File: src/rtl/gpc_dst_accum.sv
// gpc_dst_accum: sums BEATS consecutive GPC(1,5,1) results (0..15) into one
// ACC_W-bit output word with a sticky overflow flag, using valid/ready on
// both sides.
//
// Ports:
//   clk, rst_n           clock, asynchronous active-low reset
//   dst[3:0]             GPC result to accumulate (weight 1)
//   in_valid / in_ready  input handshake (in_ready is combinational)
//   out_data[ACC_W-1:0]  completed group sum
//   out_ovf              group sum exceeded 2^ACC_W-1
//   out_valid/out_ready  output handshake
//
// Build option: define GPC_ACC_SAT_EN to saturate the sum at 2^ACC_W-1 once
// it overflows; otherwise it wraps modulo 2^ACC_W. out_ovf is the same in
// both builds.
module gpc_dst_accum #(
    parameter int unsigned ACC_W = 16,
    parameter int unsigned BEATS = 4
) (
    input  logic             clk,
    input  logic             rst_n,
    input  logic [3:0]       dst,
    input  logic             in_valid,
    output logic             in_ready,
    output logic [ACC_W-1:0] out_data,
    output logic             out_ovf,
    output logic             out_valid,
    input  logic             out_ready
);

    localparam int unsigned CNT_W = (BEATS > 1) ? $clog2(BEATS) : 1;
    localparam logic [CNT_W-1:0] CNT_LAST = CNT_W'(BEATS - 1);

    typedef enum logic {
        S_ACCUM = 1'b0,
        S_HOLD  = 1'b1
    } state_e;

    state_e             state_q, state_d;
    logic [ACC_W-1:0]   acc_q, acc_d;
    logic               ovf_q, ovf_d;
    logic [CNT_W-1:0]   cnt_q, cnt_d;
    logic [ACC_W-1:0]   out_data_q, out_data_d;
    logic               out_ovf_q, out_ovf_d;

    logic               in_accept;
    logic               out_take;
    logic [ACC_W:0]     sum_full;
    logic               ovf_new;
    logic [ACC_W-1:0]   sum_v;

    assign out_valid = (state_q == S_HOLD);
    assign out_data  = out_data_q;
    assign out_ovf   = out_ovf_q;

    // A held result only blocks input when the consumer is not taking it.
    assign in_ready  = ~out_valid | out_ready;
    assign in_accept = in_valid & in_ready;
    assign out_take  = out_valid & out_ready;

    // Running sum with carry; the extra bit is the overflow of this beat.
    always_comb begin
        sum_full = {1'b0, acc_q} + (ACC_W + 1)'(dst);
        ovf_new  = ovf_q | sum_full[ACC_W];
`ifdef GPC_ACC_SAT_EN
        sum_v    = ovf_new ? {ACC_W{1'b1}} : sum_full[ACC_W-1:0];
`else
        sum_v    = sum_full[ACC_W-1:0];
`endif
    end

    // Next-state: acc is already cleared in HOLD, so a beat accepted in the
    // same cycle as out_take naturally lands as beat 0 of the next group.
    always_comb begin
        state_d    = state_q;
        acc_d      = acc_q;
        ovf_d      = ovf_q;
        cnt_d      = cnt_q;
        out_data_d = out_data_q;
        out_ovf_d  = out_ovf_q;

        if (out_take) begin
            state_d = S_ACCUM;
        end

        if (in_accept) begin
            if (cnt_q == CNT_LAST) begin
                out_data_d = sum_v;
                out_ovf_d  = ovf_new;
                acc_d      = '0;
                ovf_d      = 1'b0;
                cnt_d      = '0;
                state_d    = S_HOLD;
            end else begin
                acc_d = sum_v;
                ovf_d = ovf_new;
                cnt_d = cnt_q + CNT_W'(1);
            end
        end
    end

    // State and datapath registers.
    always_ff @(posedge clk or negedge rst_n) begin
        if (!rst_n) begin
            state_q    <= S_ACCUM;
            acc_q      <= '0;
            ovf_q      <= 1'b0;
            cnt_q      <= '0;
            out_data_q <= '0;
            out_ovf_q  <= 1'b0;
        end else begin
            state_q    <= state_d;
            acc_q      <= acc_d;
            ovf_q      <= ovf_d;
            cnt_q      <= cnt_d;
            out_data_q <= out_data_d;
            out_ovf_q  <= out_ovf_d;
        end
    end

endmodule

File: config.mk
export PLATFORM = asap7
export DESIGN_NAME = gpc_dst_accum
export DESIGN_NICKNAME = d
export VERILOG_FILES = /design/src/rtl/gpc_dst_accum.sv
export SDC_FILE = /design/constraint.sdc
export NUM_CORES = 1
export LEC_CHECK = 0
export BUFFER_PORTS_ARGS = -buffer_cell BUFx2_ASAP7_75t_R
export CAP_MARGIN = 5
export CORE_MARGIN = 1.2
export CORE_UTILIZATION = 53
export CORNER = BC
export CTS_CLUSTER_SIZE = 20
export DETAILED_ROUTE_END_ITERATION = 7
export GPL_TIMING_DRIVEN = 0
export HOLD_SLACK_MARGIN = 6.0
export PLACE_DENSITY = 0.76
export SYNTH_ARGS = -nofsm -noshare
export SYNTH_HDL_FRONTEND = slang
export SYNTH_SLANG_ARGS = --single-unit
File: constraint.sdc
# times in ps, capacitances in fF
create_clock -name clk -period 235 [get_ports clk]
set_input_delay 70.5 -clock clk [delete_from_list [all_inputs] [get_ports clk]]
set_output_delay 70.5 -clock clk [all_outputs]
set_load 0.5 [all_outputs]
==> results.md, run 1 <==
- IO buf count: 26
- N_diodes: 0
- Via Count: roughly 2400
- Internal: 0.762 mW
- Gate power share: 0.509
- Slew @ Worst Pin: between 100 and 150 ps
- FF-to-FF path depth: 9
- Dpl hpwl: about 440 um
- Fin nets: 315
- Max_slew headroom: 0.594
- Vias per Instance: between 6 and 7
- Synth cell types: 37
- Most numerous cell in the Yosys netlist: DFFASRHQNx1
- TritonCTS Sinks: 37
- Routed Antenna Nets: 0
- Die area: 105 um^2
- CTS tree: done
- GPL Wtd Cong: between 0.5 and 0.6
- Worst path arrival time: around 250 ps
- R2R Setup Slk: ~6.5 ps
- Total GRT Usage: 0.0781
- Synth area leader: DFFASRHQNx1
- Final Skew: 3.50 ps
- Register area share after synthesis: 0.429
- Remaining DRCs: 0
- # setup viols final: 0
- CTS Hold Bufs: 0
- Critical Path RT: 261 ps
- Sequential Power Share: 0.347
- Initial core utilization: 0.556
- Final wirelength: 635 um
- IO Count: 27
- Clock share of power: 0.144
- Power Total: 1.22 mW
- CTS root buf: BUFx2
- Synth Register Bits: 37
- Worst Path Max Fanout: 10
- Switch share: 0.374
- Synth top cells by count: 37 x DFFASRHQNx1, 36 x INVx1, 19 x AO21x1
- Worst Hold Class: reg2reg
- CTS max path bufs: 2
- P_sw: 0.456 mW
- Max VDD drop: about 6.5 mV
- Share of the synthesized area in the top cell type: 0.429
- Setup crit end kind: flop
- WHS Path Cells: 1
- Die Y: 10.3 um
- Reg-to-Reg Start: acc_q[0]
- GRT overflow: 0
- Crit. Startpoint: acc_q[0]
- Max-Cap Viols: 0
- FFs w/ async S/R, synth: 1.00
- Ys Warns: 1
- CP startpoint kind: flop
- Highest Clock Rate: 4380 MHz
- Critical path capture point: acc_q[13]
- Leakage: just under 20 nW
- Cell Area, Synth: 32.7 um^2
- Fin crit share: 0.972
- Syn-to-layout area delta: 20.6%
- HP Start: ovf_q
- Largest net degree at the start of global routing: 38
- Top_reg_cell synth: DFFASRHQNx1
- Vias in the first global route: 2255
- Wire per inst: ~1.7 um
- Crit path kind: reg2reg
- Largest cells by area after synthesis: DFFASRHQNx1 43%, AO21x1 5.1%, INVx1 4.8%, OA21x2 3.4%, AND2x2 3.2%
- Max H-tree Level: 2
- Total negative slack: 0 ps
- Fin crit period: 228 ps
- Status: finished, final reports clean
- 1st-iter DRT viols: 29
- Die width: between 10 and 15 um
- First-pass DRT Iterations: 4
- Final Hold Vio Count: 0
- Core area: just under 60 um^2
- Rows: 28
- Global-route wire length before repair: ~1000 um
- Worst-Skew Late Latency: slightly below 40 ps
- Final Max Tran Viols: 0
- Clk slew on worst S/H paths: about 26 ps
- Syn Inst Count: 232
- Share of post-route cells with drive strength above 1: 0.326
- Reg-to-Reg End: acc_q[13]
- Pwr/cell area: 30900 nW/um^2
- Syn Area/Cell: 0.141 um^2
- Number of buffers created by CTS: 5
how the worst min path moves through the flow:
stage	to	slack (ps)
2_1_floorplan	ovf_q	37
3_3_place_gp	out_ovf	38
3_5_place_dp	out_data[8]	39
4_1_cts	out_data[8]	39
5_1_grt	acc_q[1]	40
6_report	ovf_q	39
critical path, stage by stage (launching register included):
cell and delay [ps]:
DFFASRHQNx1 50, INVx2 12, AND2x4 15, FAx1 18, BUFx3 20, AO21x1 17, AO211x2 22, BUFx6f 18
OR4x1 29, AOI22x1 11
what timing repair did:
action                                  CTS  global route
endpoints found under the setup margin   20            11
setup buffers                             3             2
gates resized for setup                   0             3
pin swaps                                 1             1
cell usage in the layout (no fill, tap or decap), drive strengths merged, types with 8 or more instances in the layout:
cell type / instances
DFFASRHQN: 37
BUF: 53
AO21: 19
NOR2: 9
OR3: 9
INV: 36
OA21: 11
OAI21: 8
TIEHI: 37
NAND2: 11
AND2: 12
metrics by stage:
step / setup WS [ps] / utilization / hold WS, ps / cell area, um^2 / instances
2_1_floorplan: -3.63 / - / 36.9 / 34.5 / 268
3_3_place_gp: -33.2 / 0.646 / 38.3 / 38.0 / 350
3_5_place_dp: -36.6 / 0.646 / 38.8 / 38.0 / 350
4_1_cts: 3.12 / 0.667 / 39.1 / 39.2 / 361
5_1_grt: -0.138 / 0.671 / 40.0 / 39.4 / 363
6_report: 6.54 / 0.671 / 38.9 / 39.4 / 363
area by class of cell:
class	count	area, um^2
plain buffers	14	1.33
clock buffers	8	0.948
fillers	343	19.3
inverters	36	1.59
multi-input cells	144	16.0
flip-flops and latches	37	14.0
well taps	56	1.63
tie cells	37	1.62
repair buffers	31	2.33
registers in the layout (all words and copies together) (netlist names):
register	count
acc_q	16
out_data	16
cnt_q	2
out_ovf	1
out_valid	1
ovf_q	1
cells by family after synthesis:
family | share of synthesized area
other cells | 0.00134
flops | 0.429
xor+xnor | 0.0343
simple gates | 0.180
fa+ha+maj | 0.0143
buf+inv | 0.0838
compound gates | 0.257
power by group through the flow:
stage	sequential (mW)	combinational, mW	clock [mW]
6_report	0.423	0.619	0.176
5_1_grt	0.430	0.651	0.183
4_1_cts	0.422	0.611	0.177
3_5_place_dp	0.430	0.596	0
3_3_place_gp	0.428	0.591	0
2_1_floorplan	0.421	0.483	0
routing by layer:
metal | track usage | up-vias | routed length [um]
M1 | - | 907 | -
M3 | 0.166 | 134 | 325
M4 | 0.0237 | 22 | 54
M2 | 0.167 | 1339 | 234
M6 | 0 | 0 | 0
M7 | 0 | - | 0
M5 | 0.0214 | 0 | 21
No activity file was read; power rests on OpenSTA's default activity.
==> run 2: changes to the inputs <==
--- a/config.mk
+++ b/config.mk
@@ -5,9 +5,10 @@
 export SDC_FILE = /design/constraint.sdc
 export NUM_CORES = 1
 export LEC_CHECK = 0
+export ABC_AREA = 1
 export BUFFER_PORTS_ARGS = -buffer_cell BUFx2_ASAP7_75t_R
 export CAP_MARGIN = 5
-export CORE_MARGIN = 1.2
+export CORE_MARGIN = 1.5
 export CORE_UTILIZATION = 53
 export CORNER = BC
 export CTS_CLUSTER_SIZE = 20
==> run 2 against run 1 <==
Net effect: global-route usage down 1.9 points; hold slack better by 2.3 ps; worst setup slack better by 3.8 ps; highest routed layer unchanged; critical path depth down 6; largest power group unchanged; non-clock buffer count down 8.
==> results.md, run 2 <==
- Status: finished, final reports clean
- CTS root buf: BUFx2
- Fin crit share: 0.956 (-0.0161)
- Worst Hold Class: reg2reg
- Max VDD drop: 6.09 mV (-6.4%)
- Syn-to-layout area delta: 21.2%
- Syn Area/Cell: 0.139 um^2 (-1.4%)
- Post-DP Area: 35.9 um^2 (-5.4%)
- FF-to-FF path depth: 9 (unchanged)
- Global-route wire length before repair: 856 um (-17%)
- Fin nets: 302 (-4.1%)
- Most numerous cell in the Yosys netlist: INVx1
- Highest Clock Rate: 4450 MHz (+1.7%)
- Crit path kind: reg2out
- Share of the synthesized area in the top cell type: 0.457 (+0.0277)
- Gate power share: 0.481 (-0.028)
- Reg area: 14.0 um^2 (unchanged)
- Max H-tree Level: 2 (unchanged)
- Post-Place Cells: 337 (-3.7%)
- Setup crit end kind: output port
- Worst path depth: 3 (-6)
- Power Total: 1.05 mW (-14%)
- # setup viols final: 0 (unchanged)
- IO Count: 27 (unchanged)
- Place WS: -46.5 ps (-9.90 ps)
- Via Count: 1998 (-17%)
- FFs w/ async S/R, synth: 1.00 (unchanged)
- CTS tree: done
- Number of buffers created by CTS: 5 (unchanged)
- CP max stage delay: 46 ps (-4 ps)
- Fill cells: 317 (-7.6%)
- Worst path arrival time: 154 ps (-100 ps)
- Worst Path Max Fanout: 16 (+6)
- Die Y: 10.6 um (+3.5%)
- Largest net degree at the start of global routing: 38 (unchanged)
- Switch share: 0.383 (+0.00832)
- Final Hold Vio Count: 0 (unchanged)
- GRT overflow: 0 (unchanged)
- CTS Hold Bufs: 0 (unchanged)
- Final Max Tran Viols: 0 (unchanged)
- Critical Path RT: 165 ps (-96 ps)
- Clk slew on worst S/H paths: 23 ps (-3 ps)
- M3 routed WL: 247 um (-24%)
- Cell Area, Synth: 30.7 um^2 (-6.1%)
- 1st-iter DRT viols: 42 (+45%)
- Rows: 27 (-3.6%)
- Die width: 10.6 um (+3.5%)
- Top_reg_cell synth: DFFASRHQNx1
- DRT M2 WL: 200 um (-15%)
- CP startpoint kind: flop
- Die area: 113 um^2 (+7.1%)
- TritonCTS Sinks: 37 (unchanged)
- IO buf count: 26 (unchanged)
- CP cell instances: OR2x2 > BUFx2 > BUFx2
- Total negative slack: 0 ps (unchanged)
- Clock share of power: 0.161 (+0.017)
- RSZ-0062 raised after global routing: no
- Vias per Instance: 5.74 (-13%)
- Total GRT Usage: 0.0594 (-0.0187)
- Pwr/cell area: 28100 nW/um^2 (-9.0%)
- Most frequent CP cell: BUFx2
- CP max-delay cell: DFFASRHQNx1
- N_diodes: 0 (unchanged)
- Reg-to-Reg Start: acc_q[0]
- Crit path buf inv count: 2 (-1)
- Vias in the first global route: 1890 (-16%)
- GPL Wtd Cong: 0.531 (-0.64%)
- Initial core utilization: 0.557 (+0.00111)
- Largest cells by area after synthesis: DFFASRHQNx1 46%, NOR2x1 9.1%, OAI21x1 7.2%, AOI21x1 6.8%, INVx1 5.7%
- P_sw: 0.400 mW (-12%)
- Internal: 0.646 mW (-15%)
- Core area: 55.1 um^2 (-6.3%)
- Area of the multi-input gates: 14.1 um^2 (-12%)
- Final Instance Area: 37.2 um^2 (-5.6%)
- Synth cell types: 24 (-35%)
- Max-Cap Viols: 0 (unchanged)
- First-pass DRT Iterations: 3 (-1)
- Post-route setup slack: 10.3 ps (+3.77 ps)
- Final Skew: 3.67 ps (+0.174 ps)
- Dpl hpwl: 380 um (-13%)
- CTS max path bufs: 2 (unchanged)
- Syn Inst Count: 221 (-4.7%)
- Register area share after synthesis: 0.457 (+0.0277)
- WHS Path Cells: 1 (unchanged)
- Crit. Startpoint: out_valid
- Ys Warns: 1 (unchanged)
- Worst-Skew Late Latency: 39 ps (about the same)
- CP delay by family, top: buffers and inverters
- Share of post-route cells with drive strength above 1: 0.245 (-0.0808)
- Hold WS: 41.2 ps (+2.34 ps)
- Synth Register Bits: 37 (unchanged)
- Max_slew headroom: 0.610 (+0.0154)
- Slew @ Worst Pin: 125 ps (-4.94 ps)
- Critical path capture point: in_ready
- Leading cell type in the layout, fill and taps excluded: INVx1
- Final wirelength: 510 um (-20%)
- Routed Antenna Nets: 0 (unchanged)
- Fin crit period: 225 ps (-3.77 ps)
- R2R Setup Slk: 15 ps (+9 ps)
- Reg-to-Reg End: acc_q[8]
- Remaining DRCs: 0 (unchanged)
- M4 Wirelength: 42 um (-22%)
- Leakage: 17.1 nW (-12%)
- Synth area leader: DFFASRHQNx1
- Cell Count, Final, Fillers Out: 348 (-4.1%)
- Commonest cells after routing, fill and taps aside: 39 x INVx1, 38 x BUFx2, 37 x DFFASRHQNx1, 37 x TIEHIx1, 31 x NOR2x1
- Final Util: 0.675 (+0.00451)
- Synth top cells by count: 40 x INVx1, 37 x DFFASRHQNx1, 32 x NOR2x1
- Wire per inst: 1.47 um (-16%)
- Sequential Power Share: 0.358 (+0.011)
[run 2: cell count changes after synthesis, moves of 7 or more]
cell / previous run / this run
AOI21x1: 1 / 18
NOR2x1: 9 / 32
OA211x2: 7 / 0
OA21x2: 11 / 0
OAI21x1: 8 / 19
OR3x1: 8 / 0
[run 2: final cells by class]
| class | count | area share |
|---|---|---|
| Tie cell | 37 | 0.0435 |
| Inverter | 43 | 0.0548 |
| Timing Repair Buffer | 30 | 0.0635 |
| Tap cell | 54 | 0.0423 |
| Sequential cell | 37 | 0.377 |
| Multi-Input combinational cell | 132 | 0.379 |
| Clock buffer | 8 | 0.0243 |
| Buffer | 7 | 0.0157 |
[run 2: cell families after synthesis]
kind of cell	after synthesis	share of synthesized area
xor+xnor	9	0.0470
buf+inv	51	0.0845
compound gates	60	0.216
fa+ha+maj	1	0.00664
other cells	1	0.00142
flops	37	0.457
simple gates	62	0.187
[run 2: how the worst min path moves through the flow]
stage | start | slack [ps] | end
floorplan | cnt_q[1] | 40 | cnt_q[1]
global placement | cnt_q[1] | 41 | cnt_q[1]
detailed placement | cnt_q[1] | 41 | cnt_q[1]
CTS | cnt_q[1] | 41 | cnt_q[1]
global route | cnt_q[1] | 43 | cnt_q[1]
finish | cnt_q[1] | 41 | cnt_q[1]
[run 2: power groups by stage]
stage	Combinational, mW	Clock [mW]	Sequential, mW
5_1_grt	0.532	0.178	0.381
3_3_place_gp	0.479	0	0.381
4_1_cts	0.508	0.171	0.376
2_1_floorplan	0.374	0	0.377
6_report	0.503	0.169	0.375
3_5_place_dp	0.483	0	0.383
[run 2: worst register-to-register path, stage by stage (launching register included)]
cell and delay (ps):
DFFASRHQNx1 56, NOR2x2 17, FAx1 24, INVx1 13, OAI21x1 8, AOI21x1 18, BUFx6f 20, NAND2x2 12
XNOR2x2 30, OAI21x1 10
[run 2: per-layer routing]
metal | GRT usage | part of all wire | up-vias
M7 | 0 | 0 | -
M6 | 0 | 0 | 0
M5 | 0.0231 | 0.039 | 0
M4 | 0.0224 | 0.082 | 23
M3 | 0.112 | 0.48 | 104
M2 | 0.133 | 0.39 | 1084
M1 | - | - | 787
[run 2: timing repair]
action                                  in CTS  in global routing
hold endpoints to repair                     0                  0
gates resized for setup                      0                  0
setup buffers                                4                  0
endpoints found under the setup margin       7                  0
==> run 3: changes to the inputs <==
--- a/config.mk
+++ b/config.mk
@@ -9,13 +9,13 @@
 export BUFFER_PORTS_ARGS = -buffer_cell BUFx2_ASAP7_75t_R
 export CAP_MARGIN = 5
 export CORE_MARGIN = 1.5
-export CORE_UTILIZATION = 53
+export CORE_UTILIZATION = 58
 export CORNER = BC
 export CTS_CLUSTER_SIZE = 20
 export DETAILED_ROUTE_END_ITERATION = 7
 export GPL_TIMING_DRIVEN = 0
 export HOLD_SLACK_MARGIN = 6.0
-export PLACE_DENSITY = 0.76
+export PLACE_DENSITY = 0.79
 export SYNTH_ARGS = -nofsm -noshare
 export SYNTH_HDL_FRONTEND = slang
 export SYNTH_SLANG_ARGS = --single-unit
==> constraint.sdc (replaced) <==
# times in ps, capacitances in fF
create_clock -name clk -period 210 [get_ports clk]
set_input_delay 63 -clock clk [delete_from_list [all_inputs] [get_ports clk]]
set_output_delay 63 -clock clk [all_outputs]
set_load 0.5 [all_outputs]
==> run 3 against run 2 <==
Net effect: worst setup slack worse by 10 ps; utilization up 6.5 points; largest power group unchanged; largest cell class unchanged; sequential cell count is the same; clock power rose by 15%; first-iteration DRC count is 12% higher; critical path depth rose by 6; cell area is 0.98% higher.
==> results.md, run 3 (synthesis gave the netlist of run 2 again) <==
- Status: finished, final reports clean
- M4 Wirelength: 59 um (+40%)
- Via Count: 2003 (+0.25%)
- Gate power share: 0.486 (+0.005)
- Highest Clock Rate: 4770 MHz
- Remaining DRCs: 0 (unchanged)
- Switch share: 0.380 (-0.00207)
- CTS tree: done
- CP startpoint kind: flop
- Internal: 0.740 mW (+14%)
- Max VDD drop: 6.57 mV (+7.9%)
- Fin nets: 306 (+1.3%)
- Most frequent CP cell: AOI21x1
- CP cell instances: NOR2x2 > FAx1 > INVx1 > OAI21x1 > AOI21x1 > BUFx6f > NAND2x2 > XNOR2x2 > AOI21x1
- Max-Cap Viols: 0 (unchanged)
- RSZ-0062 raised after global routing: yes
- Total GRT Usage: 0.0612 (+0.00184)
- Global-route wire length before repair: 865 um (+1.1%)
- Routed Antenna Nets: 0 (unchanged)
- Max H-tree Level: 2 (unchanged)
- Commonest cells after routing, fill and taps aside: 38 x INVx1, 37 x DFFASRHQNx1, 37 x TIEHIx1
- Place WS: -61.3 ps (-14.8 ps)
- Area of the multi-input gates: 14.1 um^2 (unchanged)
- WHS Path Cells: 1 (unchanged)
- Core area: 50.8 um^2 (-7.8%)
- Final Max Tran Viols: 0 (unchanged)
- Reg-to-Reg Start: acc_q[0]
- Dpl hpwl: 384 um (+0.97%)
- Worst hold endpoint: cnt_q[1]
- Clk slew on worst S/H paths: 24 ps (about the same)
- Crit path kind: reg2reg
- 1st-iter DRT viols: 47 (+12%)
- Die Y: 10.3 um (-3.2%)
- Wire per inst: 1.46 um (-0.38%)
- Post-route setup slack: 0.264 ps (-10.0 ps)
- Fin crit share: 0.999
- Final Util: 0.740 (+0.0646)
- IO buf count: 26 (unchanged)
- CP max stage delay: 51 ps (+5 ps)
- Die width: 10.3 um (-3.2%)
- N_diodes: 0 (unchanged)
- Rows: 26 (-3.7%)
- M3 routed WL: 247 um (unchanged)
- GRT overflow: 0 (unchanged)
- # setup viols final: 0 (unchanged)
- Worst path arrival time: 236 ps (+82 ps)
- Share of post-route cells with drive strength above 1: 0.258 (+0.0135)
- Max_slew headroom: 0.632 (+0.0222)
- Die area: 106 um^2 (-6.2%)
- CTS max path bufs: 2 (unchanged)
- Setup crit end kind: flop
- Critical Path RT: 236 ps (+72 ps)
- Post-DP Area: 35.9 um^2 (-0.16%)
- Reg area: 14.0 um^2 (unchanged)
- IO Count: 27 (unchanged)
- FF-to-FF path depth: 9 (unchanged)
- CTS root buf: BUFx2
- Final wirelength: 511 um (+0.20%)
- Final Skew: 4.19 ps (+0.517 ps)
- Reg-to-Reg End: out_data[8]
- Fill cells: 263 (-17%)
- Largest net degree at the start of global routing: 38 (unchanged)
- Slew @ Worst Pin: 118 ps (-7.09 ps)
- Syn-to-layout area delta: 22.4%
- Initial core utilization: 0.605 (+0.0473)
- Worst Path Max Fanout: 7 (-9)
- Vias in the first global route: 1914 (+1.3%)
- Number of buffers created by CTS: 5 (unchanged)
- Vias per Instance: 5.72 (-0.32%)
- CTS Hold Bufs: 0 (unchanged)
- Final Instance Area: 37.6 um^2 (+0.98%)
- Sequential Power Share: 0.352 (-0.006)
- TritonCTS Sinks: 37 (unchanged)
- P_sw: 0.454 mW (+13%)
- Pwr/cell area: 31800 nW/um^2 (+13%)
- Worst Hold Class: reg2reg
- Leading cell type in the layout, fill and taps excluded: INVx1
- First-pass DRT Iterations: 3 (unchanged)
- Final Hold Vio Count: 0 (unchanged)
- R2R Setup Slk: 0.3 ps (-15 ps)
- HP Start: cnt_q[1]
- Fin crit period: 210 ps
- Clock share of power: 0.162 (about the same)
- Leakage: 17.7 nW (+3.1%)
- GPL Wtd Cong: 0.526 (-1.1%)
- Worst-Skew Late Latency: 39 ps (about the same)
- CP max-delay cell: DFFASRHQNx1
- DRT M2 WL: 188 um (-6.0%)
==> run 3: cell types whose count changed in the layout (fill, tap and decap cells not counted), sizes merged <==
cell	before	now
BUF	45	49
==> run 3: layout make-up <==
cell class	instances	share of cell area
tap	52	0.0403
tie	37	0.0431
clock buffer	8	0.0252
multi-input combinational	132	0.375
timing repair buffer	34	0.0706
inverter	43	0.0547
buffer	7	0.0175
sequential	37	0.373
==> run 3: critical path, delay by kind of cell, from the launching register on <==
kind                     cells  cell delay, ps
AND/OR/NAND/NOR              2              27
flip-flops                   1              51
AO/OA/AOI/OAI                3              34
adder cells (fa/ha/maj)      1              21
XOR/XNOR                     1              29
buffers and inverters        2              33
==> run 3: layer usage <==
layer  GRT usage  vias up  part of all wire
M1             -      795                 -
M2         0.132     1078              0.37
M3         0.120      111              0.48
M4        0.0257       19              0.12
M5        0.0208        0             0.029
M6             0        0                 0
M7             0        -                 0
==> run 3: through the flow <==
stage	hold WS, ps	setup TNS, ps	cells	power [mW]
6_report	41.8	0	350	1.19
5_1_grt	41.8	-36.8	350	1.24
4_1_cts	41.9	0	349	1.20
3_5_place_dp	41.9	-1260	335	0.972
3_3_place_gp	40.8	-1242	335	0.967
2_1_floorplan	39.8	-294	257	0.841
==> run 3: power groups by stage <==
stage                     sequential (mW)  combinational (mW)  clock [mW]
after floorplan                     0.422               0.419           0
after global placement              0.426               0.540           0
after detailed placement            0.428               0.543           0
after CTS                           0.419               0.583       0.196
final                               0.420               0.580       0.194
after global routing                0.425               0.615       0.204
==> run 3: what timing repair did <==
| item | CTS | global route |
|---|---|---|
| hold endpoints to repair | 0 | 0 |
| setup buffers | 7 | 1 |
| pin swaps | 3 | 3 |
| endpoints found under the setup margin | 27 | 21 |
| resized for setup | 3 | 1 |
==> run 3: how the worst max path moves through the flow <==
stage,start,depth (start not counted),to
final,acc_q[0],9,out_data[8]
after global routing,acc_q[0],9,out_data[8]
after floorplan,dst[0],11,out_data[13]
after CTS,acc_q[0],9,out_data[8]
after detailed placement,dst[0],12,out_data[13]
after global placement,dst[0],12,out_data[13]
